## src/rtl/add8_seq_arbiter.sv

```systemverilog
// add8_seq_arbiter
//   Shares a single 8-bit ripple adder (Add8) between two requesters and
//   performs NBYTES-wide additions through it one byte per cycle. The carry
//   between bytes is held in a register.
//
// Optional feature macro: ADD8_SEQ_SUB_EN
//   Defined:   reqN_op = 1 selects A - B. Each B byte is inverted and the
//              initial carry is 1.
//   Undefined: reqN_op is ignored and every operation is A + B.
//
// Ports
//   clk, rst_n                 clock, asynchronous active-low reset
//   reqN_valid / reqN_ready    request handshake for requester N (0 or 1)
//   reqN_a, reqN_b             operands, W = 8*NBYTES bits
//   reqN_op                    0 = add, 1 = subtract (only with ADD8_SEQ_SUB_EN)
//   rsp_valid / rsp_ready      response handshake
//   rsp_id                     requester that owns the result
//   rsp_sum, rsp_cout          result and final carry out
//   busy                       high while calculating or holding a response

// Add8: plain 8-bit ripple-carry adder
//   i_a, i_b   operand bytes
//   i_cin      carry in
//   o_sum      sum byte
//   o_cout     carry out of bit 7
module Add8 (
  input  logic [7:0] i_a,
  input  logic [7:0] i_b,
  input  logic       i_cin,
  output logic [7:0] o_sum,
  output logic       o_cout
);

  logic w_carry;

  // Ripple the carry bit by bit. A single variable is used for the running
  // carry so that no combinational feedback appears between processes.
  always_comb begin
    w_carry = i_cin;
    o_sum   = '0;
    for (int k = 0; k < 8; k++) begin
      o_sum[k] = i_a[k] ^ i_b[k] ^ w_carry;
      w_carry  = (i_a[k] & i_b[k]) | (w_carry & (i_a[k] ^ i_b[k]));
    end
    o_cout = w_carry;
  end

endmodule

module add8_seq_arbiter #(
  parameter int NBYTES = 4
) (
  input  logic                clk,
  input  logic                rst_n,
  input  logic                req0_valid,
  output logic                req0_ready,
  input  logic [8*NBYTES-1:0] req0_a,
  input  logic [8*NBYTES-1:0] req0_b,
  input  logic                req0_op,
  input  logic                req1_valid,
  output logic                req1_ready,
  input  logic [8*NBYTES-1:0] req1_a,
  input  logic [8*NBYTES-1:0] req1_b,
  input  logic                req1_op,
  output logic                rsp_valid,
  input  logic                rsp_ready,
  output logic                rsp_id,
  output logic [8*NBYTES-1:0] rsp_sum,
  output logic                rsp_cout,
  output logic                busy
);

  localparam int W    = 8 * NBYTES;
  localparam int IDXW = (NBYTES > 1) ? $clog2(NBYTES) : 1;
  localparam logic [IDXW-1:0] LAST_IDX = IDXW'(NBYTES - 1);

  typedef enum logic [1:0] {IDLE, CALC, RESP} state_t;

  state_t          r_state;
  state_t          w_nextState;
  logic            r_ptr;
  logic [W-1:0]    r_a;
  logic [W-1:0]    r_b;
  logic [IDXW-1:0] r_byteIdx;
  logic            r_carry;
  logic [W-1:0]    r_sum;
  logic            r_cout;
  logic            r_id;

  logic            w_grantId;
  logic            w_anyValid;
  logic            w_handshake;
  logic [W-1:0]    w_selA;
  logic [W-1:0]    w_selB;
  logic            w_selOp;
  logic [7:0]      w_bByte;
  logic [7:0]      w_sumByte;
  logic            w_coutByte;

  // With both requesters valid the priority pointer decides. Otherwise the
  // single valid requester wins. With neither valid the grant is a don't-care,
  // because the ready outputs also require w_anyValid.
  always_comb begin
    w_anyValid = req0_valid | req1_valid;
    if (req0_valid && req1_valid) w_grantId = r_ptr;
    else                          w_grantId = req1_valid;
  end

  assign w_handshake = (req0_valid & req0_ready) | (req1_valid & req1_ready);
  assign w_selA      = w_grantId ? req1_a : req0_a;
  assign w_selB      = w_grantId ? req1_b : req0_b;

`ifdef ADD8_SEQ_SUB_EN
  logic r_op;

  assign w_selOp = w_grantId ? req1_op : req0_op;
  assign w_bByte = r_op ? ~r_b[7:0] : r_b[7:0];

  // The op bit is held only to steer the B inversion during CALC.
  always_ff @(posedge clk or negedge rst_n) begin
    if (!rst_n)           r_op <= 1'b0;
    else if (w_handshake) r_op <= w_selOp;
  end
`else
  logic w_unusedOp;

  assign w_selOp    = 1'b0;
  assign w_bByte    = r_b[7:0];
  assign w_unusedOp = req0_op ^ req1_op;
`endif

  // The operand registers shift right by one byte per CALC cycle, so the
  // current byte is always the low byte.
  Add8 u_add8 (
    .i_a    (r_a[7:0]),
    .i_b    (w_bByte),
    .i_cin  (r_carry),
    .o_sum  (w_sumByte),
    .o_cout (w_coutByte)
  );

  always_ff @(posedge clk or negedge rst_n) begin
    if (!rst_n) r_state <= IDLE;
    else        r_state <= w_nextState;
  end

  always_comb begin
    w_nextState = r_state;
    case (r_state)
      IDLE:    if (w_handshake) w_nextState = CALC;
      CALC:    if (r_byteIdx == LAST_IDX) w_nextState = RESP;
      RESP:    if (rsp_ready) w_nextState = IDLE;
      default: w_nextState = IDLE;
    endcase
  end

  // The ready outputs are gated by rst_n so that they drop as soon as reset
  // is asserted, not at the next clock edge.
  always_comb begin
    rsp_valid  = (r_state == RESP);
    busy       = (r_state != IDLE);
    req0_ready = (r_state == IDLE) && rst_n && w_anyValid && !w_grantId;
    req1_ready = (r_state == IDLE) && rst_n && w_anyValid &&  w_grantId;
  end

  // A handshake latches the request and advances the pointer past the winner.
  // Each CALC cycle writes one result byte. The final carry is captured only
  // on the last byte.
  always_ff @(posedge clk or negedge rst_n) begin
    if (!rst_n) begin
      r_ptr     <= 1'b0;
      r_a       <= '0;
      r_b       <= '0;
      r_byteIdx <= '0;
      r_carry   <= 1'b0;
      r_sum     <= '0;
      r_cout    <= 1'b0;
      r_id      <= 1'b0;
    end else if (w_handshake) begin
      r_a       <= w_selA;
      r_b       <= w_selB;
      r_byteIdx <= '0;
      r_carry   <= w_selOp;
      r_id      <= w_grantId;
      r_ptr     <= ~w_grantId;
    end else if (r_state == CALC) begin
      r_a                         <= r_a >> 8;
      r_b                         <= r_b >> 8;
      r_sum[{r_byteIdx, 3'b000} +: 8] <= w_sumByte;
      r_carry                     <= w_coutByte;
      r_byteIdx                   <= r_byteIdx + 1'b1;
      if (r_byteIdx == LAST_IDX) r_cout <= w_coutByte;
    end
  end

  assign rsp_sum  = r_sum;
  assign rsp_cout = r_cout;
  assign rsp_id   = r_id;

endmodule

```

## config.mk

```make
export PLATFORM = asap7
export DESIGN_NAME = add8_seq_arbiter
export DESIGN_NICKNAME = d
export VERILOG_FILES = /design/src/rtl/add8_seq_arbiter.sv
export SDC_FILE = /design/constraint.sdc
export NUM_CORES = 1
export LEC_CHECK = 0
export BUFFER_PORTS_ARGS = -buffer_cell BUFx2_ASAP7_75t_R
export CORE_MARGIN = 1.5
export CORE_UTILIZATION = 45
export CORNER = BC
export CTS_BUF_LIST = BUFx8_ASAP7_75t_R
export DETAILED_ROUTE_END_ITERATION = 8
export HOLD_SLACK_MARGIN = 8.0
export PLACE_DENSITY = 0.77
export RECOVER_POWER = 100
export SYNTH_ARGS = -nofsm -noshare
export SYNTH_HDL_FRONTEND = slang
export SYNTH_HIERARCHICAL = 1
export SYNTH_MINIMUM_KEEP_SIZE = 0
export SYNTH_SLANG_ARGS = --single-unit
```

## constraint.sdc

```tcl
# times in ps, capacitances in fF
create_clock -name clk -period 485 [get_ports clk]
set_input_delay 24.25 -clock clk [delete_from_list [all_inputs] [get_ports clk]]
set_output_delay 24.25 -clock clk [all_outputs]
set_load 2 [all_outputs]
```

Word level (Yosys, flattened, before mapping)

Cells that the tools add are included.

Input port bits: 135
Logic and storage cells: 93
Bits in registers: 104

Reduce and logical (&&, ||, !) cells: 12
Bitwise logic cells: 46
Multiplexer cells: 16
Shifts and indexed selects: 2
$add $sub $neg: 2
Eq/ne operators: 6

Operator list:

| operator                                               | number |
|---|---|
| 2-to-1 mux 32 bit                                      | 6 |
| bitwise mux 32 bit                                     | 1 |
| variable shift 8 x 7 -> 32 bit (first input constant)  | 1 |
| indexed part select 8 x 7 -> 32 bit                    | 1 |
| bitwise AND 1 bit                                      | 18 |
| bitwise XOR 1 bit                                      | 16 |
| 2-to-1 mux 2 bit                                       | 5 |
| bitwise OR 1 bit                                       | 10 |
| negation 5 -> 7 bit                                    | 1 |
| case mux 2 bit (3 select lines)                        | 1 |
| AND reduction 3 bit                                    | 2 |
| logical AND 1 bit                                      | 5 |
| equality test 2 bit (second input constant)            | 2 |
| inequality test 2 bit (second input constant)          | 2 |
| nonzero test 2 bit                                     | 2 |
| 2-to-1 mux 1 bit                                       | 3 |
| adder 2 x 1 -> 2 bit (second input constant)           | 1 |
| equality test 2 x 1 -> 1 bit (second input constant)   | 1 |
| logical NOT 2 bit                                      | 1 |
| inequality test 2 x 1 -> 1 bit (second input constant) | 1 |
| inverter 1 bit                                         | 2 |
| AND reduction 2 bit                                    | 1 |
| logical NOT 1 bit                                      | 1 |

Logic depth before layout (Yosys ltp)

Gate-level depths: netlist of run 1.

Word-level depth: 19
Mapped depth: 18

Modules after synthesis

The synthesis of run 1 kept the hierarchy.

By module, submodules not included:

| module           | times used | sequential area each (µm²) | cells each | area an instance (µm²) |
|---|---|---|---|---|
| add8_seq_arbiter | 1          | 39.424                     | 602        | 85.570 |
| Add8             | 1          | 0.000                      | 24         | 2.799 |

Worst setup path after synthesis of run 1

Ideal clock, no wire load.

Path type: reg2reg
Start: register r_b[0]
End: register r_sum[23] (netlist: rsp_sum[23])
Library setup time: 14.7 ps
Setup slack: 137.0 ps
Cell stages (with the launch flop): 19
Required time: 470.3 ps
Arrival time: 333.4 ps
Buffers on the path: 0
Cell sequence: DFFASRHQNx1 > INVx1 > FAx1 > INVx3 > FAx1 > INVx3 > FAx1 > INVx3 > FAx1 > INVx3 > FAx1 > INVx3 > FAx1 > INVx3 > FAx1 > INVx3 > FAx1 > INVx3 > OA21x2

Word-level cells in the longest chain between the ends: 18
Elaborated cells on any way between the ends: 26

RTL lines:

| element                               | line | source |
|---|---|---|
| from (decl)                           | 83   | `logic [W-1:0] r_b;` |
| from (signal assigned)                | 181  | `r_b <= w_selB;` |
| from (signal assigned)                | 188  | `r_b <= r_b >> 8;` |
| bitwise XOR 1 bit                     | 43   | `w_carry = (i_a[k] & i_b[k]) \| (w_carry & (i_a[k] ^ i_b[k]));` |
| bitwise AND 1 bit                     | 43   |  |
| bitwise OR 1 bit *                    | 43   |  |
| bitwise AND 1 bit *                   | 43   |  |
| bitwise OR 1 bit *                    | 43   |  |
| bitwise AND 1 bit *                   | 43   |  |
| bitwise OR 1 bit *                    | 43   |  |
| bitwise AND 1 bit *                   | 43   |  |
| [3 not listed]                        | -    |  |
| bitwise AND 1 bit *                   | 43   |  |
| bitwise OR 1 bit *                    | 43   |  |
| bitwise AND 1 bit *                   | 43   |  |
| bitwise OR 1 bit *                    | 43   |  |
| bitwise XOR 1 bit *                   | 42   | `o_sum[k] = i_a[k] ^ i_b[k] ^ w_carry;` |
| via w_sumByte[7]                      | 97   | `logic [7:0] w_sumByte;` |
| indexed part select 8 x 7 -> 32 bit * | 189  | `r_sum[{r_byteIdx, 3'b000} +: 8] <= w_sumByte;` |
| bitwise mux 32 bit *                  | 189  |  |
| to (signal, indexed assignment)       | 189  |  |
| to (decl)                             | 86   | `logic [W-1:0] r_sum;` |

Mark *: on every way through the listed nets, which the timed path passes. The rest lies on a longest branch.
A chain may end at the register's enable or synchronous reset.

Final worst setup path of run 1

Start: input port rst_n
End: register r_b[8]

Word-level cells in the longest chain between the ends: 6
Elaborated cells on any way between the ends: 9

RTL lines:

| element                                                 | line     | source |
|---|---|---|
| from (decl)                                             | 54       | `input logic rst_n,` |
| logical AND 1 bit * (2 in a row)                        | 162, 163 |  |
| logical AND 1 bit (on tied branches)                    | 162, 163 |  |
| bitwise AND 1 bit                                       | 109      | `assign w_handshake = (req0_valid & req0_ready) \| (req1_valid & req1_ready);` |
| bitwise OR 1 bit *                                      | 109      |  |
| 2-to-1 mux 32 bit or nonzero test 2 bit (tied branches) | -        |  |

Every way passes the cells marked *; elsewhere a longest branch is shown, timed or not.

==> results of run 1 <==
-- cell usage in the layout (no fill, tap or decap), types with 2 or more instances in the layout --
master	n
NAND2x1	12
BUFx8	10
INVx1	109
AOI211x1	32
OA21x2	41
OAI22x1	32
BUFx2	266
FAx1	8
AOI21x1	2
AOI22x1	16
AO21x1	93
OAI21x1	2
DFFASRHQNx1	104
AND3x1	51
INVx3	17
AND2x2	10
INVx2	2
TIEHIx1	104
AO32x1	17
BUFx3	4
NAND3x1	2
OR4x1	2
NOR2x1	18
-- registers in the layout, indices dropped and copies added, names as in the netlist --
name	flops
r_ptr	1
r_a	32
rsp_cout	1
r_b	32
r_state	2
rsp_id	1
rsp_sum	32
r_carry	1
r_byteIdx	2
-- area by class of cell --
class / instances / area (um2) / area share [%]
Clock buffer: 10 / 1.75 / 1.54
Sequential cell: 104 / 39.4 / 34.8
Timing Repair Buffer: 270 / 19.7 / 17.4
Clock inverter: 6 / 0.729 / 0.643
Multi-Input combinational cell: 344 / 38.3 / 33.8
Tie cell: 104 / 4.55 / 4.01
Tap cell: 102 / 2.97 / 2.62
Inverter: 125 / 5.93 / 5.23
-- what timing repair did --
action                                  in CTS  in global routing
hold endpoints to repair                    48                  7
hold buffers                                92                  2
setup buffers                                0                  0
endpoints found under the setup margin       0                  0
-- worst paths after layout --
| check | from | end | slack, ps | cells past startpoint |
|---|---|---|---|---|
| setup / recovery | rst_n | r_b[8] | 104 | 7 |
| hold / removal | req0_b[0] | r_b[0] | 9 | 4 |
| setup reg to reg | r_b[0] | rsp_sum[23] | 123 | 18 |
| hold reg to reg | r_b[11] | r_b[11] | 38 | 1 |
| max in group asynchronous | rst_n | r_b[11] | 324 | 3 |
| min in group asynchronous | rst_n | rsp_sum[18] | 76 | 3 |
-- cell families after synthesis --
| kind of cell | share of synthesized area, % |
|---|---|
| buf+inv | 11.9 |
| fa+ha+maj | 1.85 |
| compound gates | 31.5 |
| simple gates | 10.1 |
| other cells | 0.0495 |
| flops | 44.6 |
-- report_power, final --
part | switching, mW | total (mW) | internal, mW
combinational | 0.609 | 1.15 | 0.539
sequential | 0.105 | 0.620 | 0.515
clock | 0.117 | 0.218 | 0.101
-- through the flow --
step / area [um2] / hold slack [ps] / total power, mW / utilization [%] / worst slack (ps)
2_1_floorplan: 92.9 / 7.35 / 1.56 / - / 137
3_3_place_gp: 104 / 37.9 / 1.71 / 54.1 / 127
3_5_place_dp: 104 / 38.3 / 1.72 / 54.1 / 126
4_1_cts: 113 / 8.26 / 1.99 / 58.9 / 121
5_1_grt: 113 / 8.33 / 2.07 / 58.9 / 93.1
6_report: 113 / 8.97 / 1.99 / 58.9 / 104
-- tightest hold or removal path, stage by stage --
cell and delay (ps):
BUFx2 10, INVx1 6, OA21x2 16, AOI22x1 7
-- layer usage --
layer / track usage (%) / vias up
M1: - / 2660
M2: 19.0 / 3687
M3: 16.4 / 470
M4: 3.52 / 98
M5: 3.24 / 0
M6: 0 / 0
M7: 0 / -
==> run summary, run 1 <==
status - finished with violations
failing checks - max-capacitance violations, max-slew violations
via count - 6915
gpl congestion - 0.541
Worst Skew - 3.33 ps
max cap viols - 1
layout cell share with drive strength beyond 1 - 37.2%
non-filler cells, final - 1065
Die W - 17.0 um
top_reg_cell synth - DFFASRHQNx1
cell area after synthesis - 88.4 um2
NumNets Final - 1101
largest net degree at the start of global routing - 108
Seq/Total Area, Yosys - 44.6%
Initial DRC Count - 182
syn_area_per_cell - 0.141 um2
RSZ-0062 raised after global routing - no
relative slew slack - -15.3%
Synth area leaders - DFFASRHQNx1 (45%), AO21x1 (9.3%), AOI211x1 (6.3%), INVx1 (5.3%), OAI22x1 (5.3%)
H-tree Lvls - 3
initial core utilization - 45.9%
CTS resizes - 0
Critical-path top delay cell - BUFx2
setup TNS - 0 ps
Yosys cell types - 31
post-route minimum period - 381 ps
top-count cell post-synth - INVx1
Synth warnings - 33
first-pass GRT wire length - 3210 um
WP buf/inv - 3
GRT Overall Usage - 8.55%
Longest Clk Path Bufs - 2
Largest stage delay, worst path - 130 ps
core area - 193 um2
Layout area overhead - 28.3%
critical path startpoint category - input pin
most common library cells after synthesis - INVx1 (108), DFFASRHQNx1 (104), AO21x1 (94)
DIE AREA - 289 um2
M3 WL - 959 um
Filler cells - 1015
crit-path leading delay family - compound AO/OA/AOI/OAI gates
Vias/cell - 6.49
# placed instances - 955
Hold Fails Final Rpt - 0
transition time at the pin with the least slew margin - 369 ps
Residual DRC - 0
CP cell instances - BUFx2, BUFx2, BUFx2, OAI21x1, AO21x2, AO21x1, OAI22x1
area leader, netlist - DFFASRHQNx1
CP arrival - 407 ps
diode count - 0
Ports - 173
worst path required time - 511 ps
number of buffers created by CTS - 9
Detailed Route WL - 2030 um
# port buffers - 170
Synth async-reset ratio - 100%
leakage power - 49.7 nW
CP dominant cell by count - BUFx2
antenna-violating nets left - 0
clk root buf - BUFx8
worst-path fanout max - 107
Reg clk slew, reported paths - 15 ps
highest routed layer - M5
cells after synthesis - 626
flop and latch count out of synthesis - 104
# setup viols final - 0
CP endpoint kind - flip-flop
CTS tree - built
row count - 51
Routed wire per std cell - 1.90 um
grt ovf - 0
M2 Wirelength - 717 um
Final HPWL DP - 1480 um
Detailed Routing Iterations Pass 1 - 4
Hold Crit Class - in -> reg
M4 Routed Length - 231 um
fmax - 2.62 GHz
# clock sinks - 104
post-route clock period utilization - 78.6%
Pwr Density - 17500 mW/mm2
Slew Viols, Final - 108
number of global-route vias before repair - 6576
die span in y - 17.0 um
maximum VDD drop - 5.31 mV
WS Path Type - in -> reg
Clk Latency, worst-skew pair - 43 ps
top-area cell type share of the netlist area - 44.6%
Power figures use the tool's default switching activity.
==> run 2, diff against run 1 <==
==> constraint.sdc (replaced) <==
# times in ps, capacitances in fF
create_clock -name clk -period 375 [get_ports clk]
set_input_delay 18.75 -clock clk [delete_from_list [all_inputs] [get_ports clk]]
set_output_delay 18.75 -clock clk [all_outputs]
set_load 2 [all_outputs]
==> run summary, run 2 (synthesized netlist as in run 1, its figures left out) <==
status - completed
# setup viols final - 0
Pwr Density - 22200 mW/mm2
first-pass GRT wire length - 3390 um
via count - 7224
Final HPWL DP - 1550 um
Slew Viols, Final - 0
commonest cells after routing, fill and taps aside - BUFx2 (320), INVx1 (108), DFFASRHQNx1 (104), TIEHIx1 (104), AO21x1 (93)
layout cell share with drive strength beyond 1 - 40.6%
# clock sinks - 104
post-route minimum period - 364 ps
clk root buf - BUFx8
NumNets Final - 1156
Hold Fails Final Rpt - 0
post-route clock period utilization - 97.0%
CP endpoint kind - flip-flop
Layout area overhead - 32.8%
die span in y - 17.0 um
final hold slack - 10.8 ps
GRT M2 Usage - 19.1%
number of buffers created by CTS - 9
# port buffers - 170
fmax - 2.75 GHz
Ports - 173
gpl congestion - 0.548
non-filler cells, final - 1120
Reg clk slew, reported paths - 15 ps
DIE AREA - 289 um2
critical path startpoint category - flip-flop
max cap viols - 0
Die W - 17.0 um
diode count - 0
CP arrival - 392 ps
Worst Skew - 2.85 ps
WS Path Type - reg -> reg
Hold Crit Class - in -> reg
Clk Latency, worst-skew pair - 42 ps
Detailed Routing Iterations Pass 1 - 4
RSZ-0062 raised after global routing - yes
number of global-route vias before repair - 6924
total power - 2.60 mW
antenna-violating nets left - 0
grt ovf - 0
Routed wire per std cell - 1.93 um
final worst slack - 11.2 ps
Finished Cell Area - 117 um2
worst path required time - 403 ps
cell area after placement - 105 um2
initial core utilization - 45.9%
row count - 51
M4 Track Usage GR - 3.60%
relative slew slack - 6.12%
transition time at the pin with the least slew margin - 300 ps
H-tree Lvls - 3
Initial DRC Count - 141
Longest Clk Path Bufs - 2
leakage power - 52.4 nW
core area - 193 um2
GRT Overall Usage - 9.07%
dpl ws - 10.4 ps
M3 usage - 18.4%
worst-path fanout max - 4
# placed instances - 958
Vias/cell - 6.45
CTS tree - built
Detailed Route WL - 2160 um
maximum VDD drop - 7.08 mV
busiest grt layer - M2
Residual DRC - 0
post-CTS setup buffer count - 0
Filler cells - 963
most frequent standard cell in the layout excluding fill and tap cells - BUFx2
largest net degree at the start of global routing - 90
run 2: cell types whose count changed in the layout (fill, tap and decap cells not counted), sizes merged:
cell | before | now
CKINVDC | 1 | 0
BUF | 280 | 336
run 2: cell type report:
class	count	area [um2]	share of cell area, %
Sequential cell	104	39.4	33.6
Multi-Input combinational cell	344	38.2	32.6
Timing Repair Buffer	325	23.9	20.4
Inverter	125	5.95	5.07
Tie cell	104	4.55	3.88
Tap cell	102	2.97	2.53
Clock buffer	11	1.92	1.64
Clock inverter	5	0.365	0.311
run 2: path summary, 6_finish.rpt:
check | from | endpoint | slack (ps) | cells after the start
max | r_b[0] | rsp_sum[23] | 11 | 18
min | req1_a[19] | r_a[19] | 11 | 5
max reg2reg | r_b[0] | rsp_sum[23] | 11 | 18
min reg2reg | r_b[11] | r_b[11] | 38 | 1
max in group asynchronous | rst_n | r_b[12] | 240 | 3
min in group asynchronous | rst_n | r_a[15] | 14 | 3
run 2: per-layer routing:
layer / wire (um) / vias to the layer above / share of wire [%]
M1: - / 2770 / -
M6: 0 / 0 / 0
M7: 0 / - / 0
M3: 1050 / 519 / 49
M5: 121 / 0 / 5.6
M4: 257 / 91 / 12
M2: 728 / 3844 / 34
run 2: power breakdown:
group	switching [mW]	total, mW	internal (mW)
logic	0.804	1.52	0.713
registers	0.138	0.803	0.666
clock network	0.145	0.284	0.139
run 2: repair_timing:
item                                    CTS  global route
gates resized for setup                   0             1
endpoints found under the setup margin    0             4
hold buffers                            146             0
hold endpoints to repair                 80             0
run 2: critical path, cell delays in order, from the launching register on:
cell and delay [ps]:
DFFASRHQNx1 48, INVx2 10, FAx1 26, INVx3 8, FAx1 22, INVx3 8
FAx1 22, INVx3 8, FAx1 22, INVx3 8, FAx1 22, INVx3 8
FAx1 22, INVx3 8, FAx1 23, INVx3 8, FAx1 44, INVx3 13
OA21x2 18
run 2: metrics by stage:
step | setup TNS (ps) | util, %
global placement | 0 | 54.4
finish | 0 | 60.9
CTS | 0 | 61.1
global route | -2.64 | 60.9
detailed placement | 0 | 54.4
floorplan | 0 | -
==> run 3, diff against run 2 <==
--- a/config.mk
+++ b/config.mk
@@ -5,7 +5,7 @@
 export SDC_FILE = /design/constraint.sdc
 export NUM_CORES = 1
 export LEC_CHECK = 0
-export BUFFER_PORTS_ARGS = -buffer_cell BUFx2_ASAP7_75t_R
+export BUFFER_PORTS_ARGS = -buffer_cell BUFx4_ASAP7_75t_R
 export CORE_MARGIN = 1.5
 export CORE_UTILIZATION = 45
 export CORNER = BC
==> run summary, run 3 (synthesized netlist as in run 1, its figures left out) <==
DIE AREA - 289 um2
die span in y - 17.0 um
relative slew slack - 2.82%
Detailed Route WL - 2070 um
CP cell instances - BUFx2, INVx1, AO21x1, BUFx2, AOI22x1, BUFx2
# setup viols final - 0
total power - 2.61 mW
Routed wire per std cell - 1.95 um
core area - 193 um2
Critical-path top delay cell - AO21x1
most frequent standard cell in the layout excluding fill and tap cells - BUFx4
Detailed Routing Iterations Pass 1 - 4
CP arrival - 389 ps
clk root buf - BUFx8
number of buffers created by CTS - 9
fmax - 2.78 GHz
Clk Latency, worst-skew pair - 42 ps
worst path required time - 403 ps
Worst Skew - 2.98 ps
number of global-route vias before repair - 6509
Longest Clk Path Bufs - 2
first-pass GRT wire length - 3260 um
M2 Wirelength - 724 um
transition time at the pin with the least slew margin - 311 ps
grt ovf - 0
Reg clk slew, reported paths - 14 ps
leakage power - 54.8 nW
non-filler cells, final - 1057
H-tree Lvls - 3
via count - 6842
commonest cells after routing, fill and taps aside - BUFx4 (170), INVx1 (111), DFFASRHQNx1 (104), TIEHIx1 (104), AO21x1 (94)
# port buffers - 170
Largest stage delay, worst path - 121 ps
initial core utilization - 45.9%
worst-path fanout max - 57
max cap viols - 1
maximum VDD drop - 6.67 mV
highest routed layer - M5
antenna-violating nets left - 0
Layout area overhead - 32.9%
M4 Routed Length - 237 um
Final HPWL DP - 1550 um
gpl congestion - 0.548
M3 WL - 994 um
critical path startpoint category - flip-flop
Initial DRC Count - 127
status - finished with violations
Residual DRC - 0
# placed instances - 960
Die W - 17.0 um
Pwr Density - 22200 mW/mm2
diode count - 0
Hold Crit Class - in -> reg
Vias/cell - 6.47
# clock sinks - 104
WS Path Type - reg -> reg
CP endpoint kind - flip-flop
Ports - 173
post-route clock period utilization - 96.1%
setup TNS - 0 ps
row count - 51
layout cell share with drive strength beyond 1 - 36.2%
CTS tree - built
CP dominant cell by count - BUFx2
Hold Fails Final Rpt - 0
Slew Viols, Final - 0
largest net degree at the start of global routing - 73
post-route minimum period - 360 ps
GRT Overall Usage - 8.68%
failing checks - max-capacitance violations
RSZ-0062 raised after global routing - yes
NumNets Final - 1093
[run 3: repair_timing]
item / in CTS / in global routing
gates resized for setup: 0 / 0
hold buffers: 79 / 1
endpoints found under the hold margin: 78 / 1
setup buffers: 0 / 1
setup endpoints to repair: 0 / 4
[run 3: cell type report]
type / count / area (um2)
timing repair buffer: 262 / 24.1
multi-input combinational: 344 / 38.2
fill: 1003 / 75.2
tie: 104 / 4.55
tap: 102 / 2.97
inverter: 125 / 5.93
clock inverter: 5 / 0.277
sequential: 104 / 39.4
clock buffer: 11 / 1.92
[run 3: routing by layer]
layer	vias to the layer above	GRT usage, %
M1	2644	-
M2	3665	19.0
M3	447	17.2
M4	86	3.36
M5	0	3.07
M6	0	0
M7	-	0
[run 3: path summary, 6_finish.rpt]
kind / end / slack (ps) / startpoint / cells past startpoint
max: r_a[4] / 15 / r_state[1] / 6
min: r_a[9] / 9 / req1_a[9] / 4
max reg2reg: r_a[4] / 15 / r_state[1] / 6
min reg2reg: r_a[8] / 38 / r_a[8] / 1
max in group asynchronous: r_a[4] / 259 / rst_n / 3
min in group asynchronous: r_a[15] / 24 / rst_n / 3
[run 3: through the flow]
step	cell area (um2)	util, %	hold WS, ps	setup slack (ps)
3_3_place_gp	110	56.9	30.7	17.5
4_1_cts	118	61.1	8.05	10.7
5_1_grt	117	61.0	8.17	-2.97
6_report	117	61.0	8.70	14.6
2_1_floorplan	92.9	-	1.85	27.0
3_5_place_dp	110	56.9	31.0	14.0
[run 3: report_power, final]
part           internal [mW]  total (mW)  switching [mW]
combinational          0.746        1.53           0.784
clock                  0.137       0.276           0.139
sequential             0.666       0.803           0.137
total                   1.55        2.61            1.06
[run 3: critical path: cells and delay by family, from the launching register on]
family                 cells  cell delay [ps]
AOI/OAI and AO/OA          2              137
DFF                        1               39
buffers and inverters      4              146
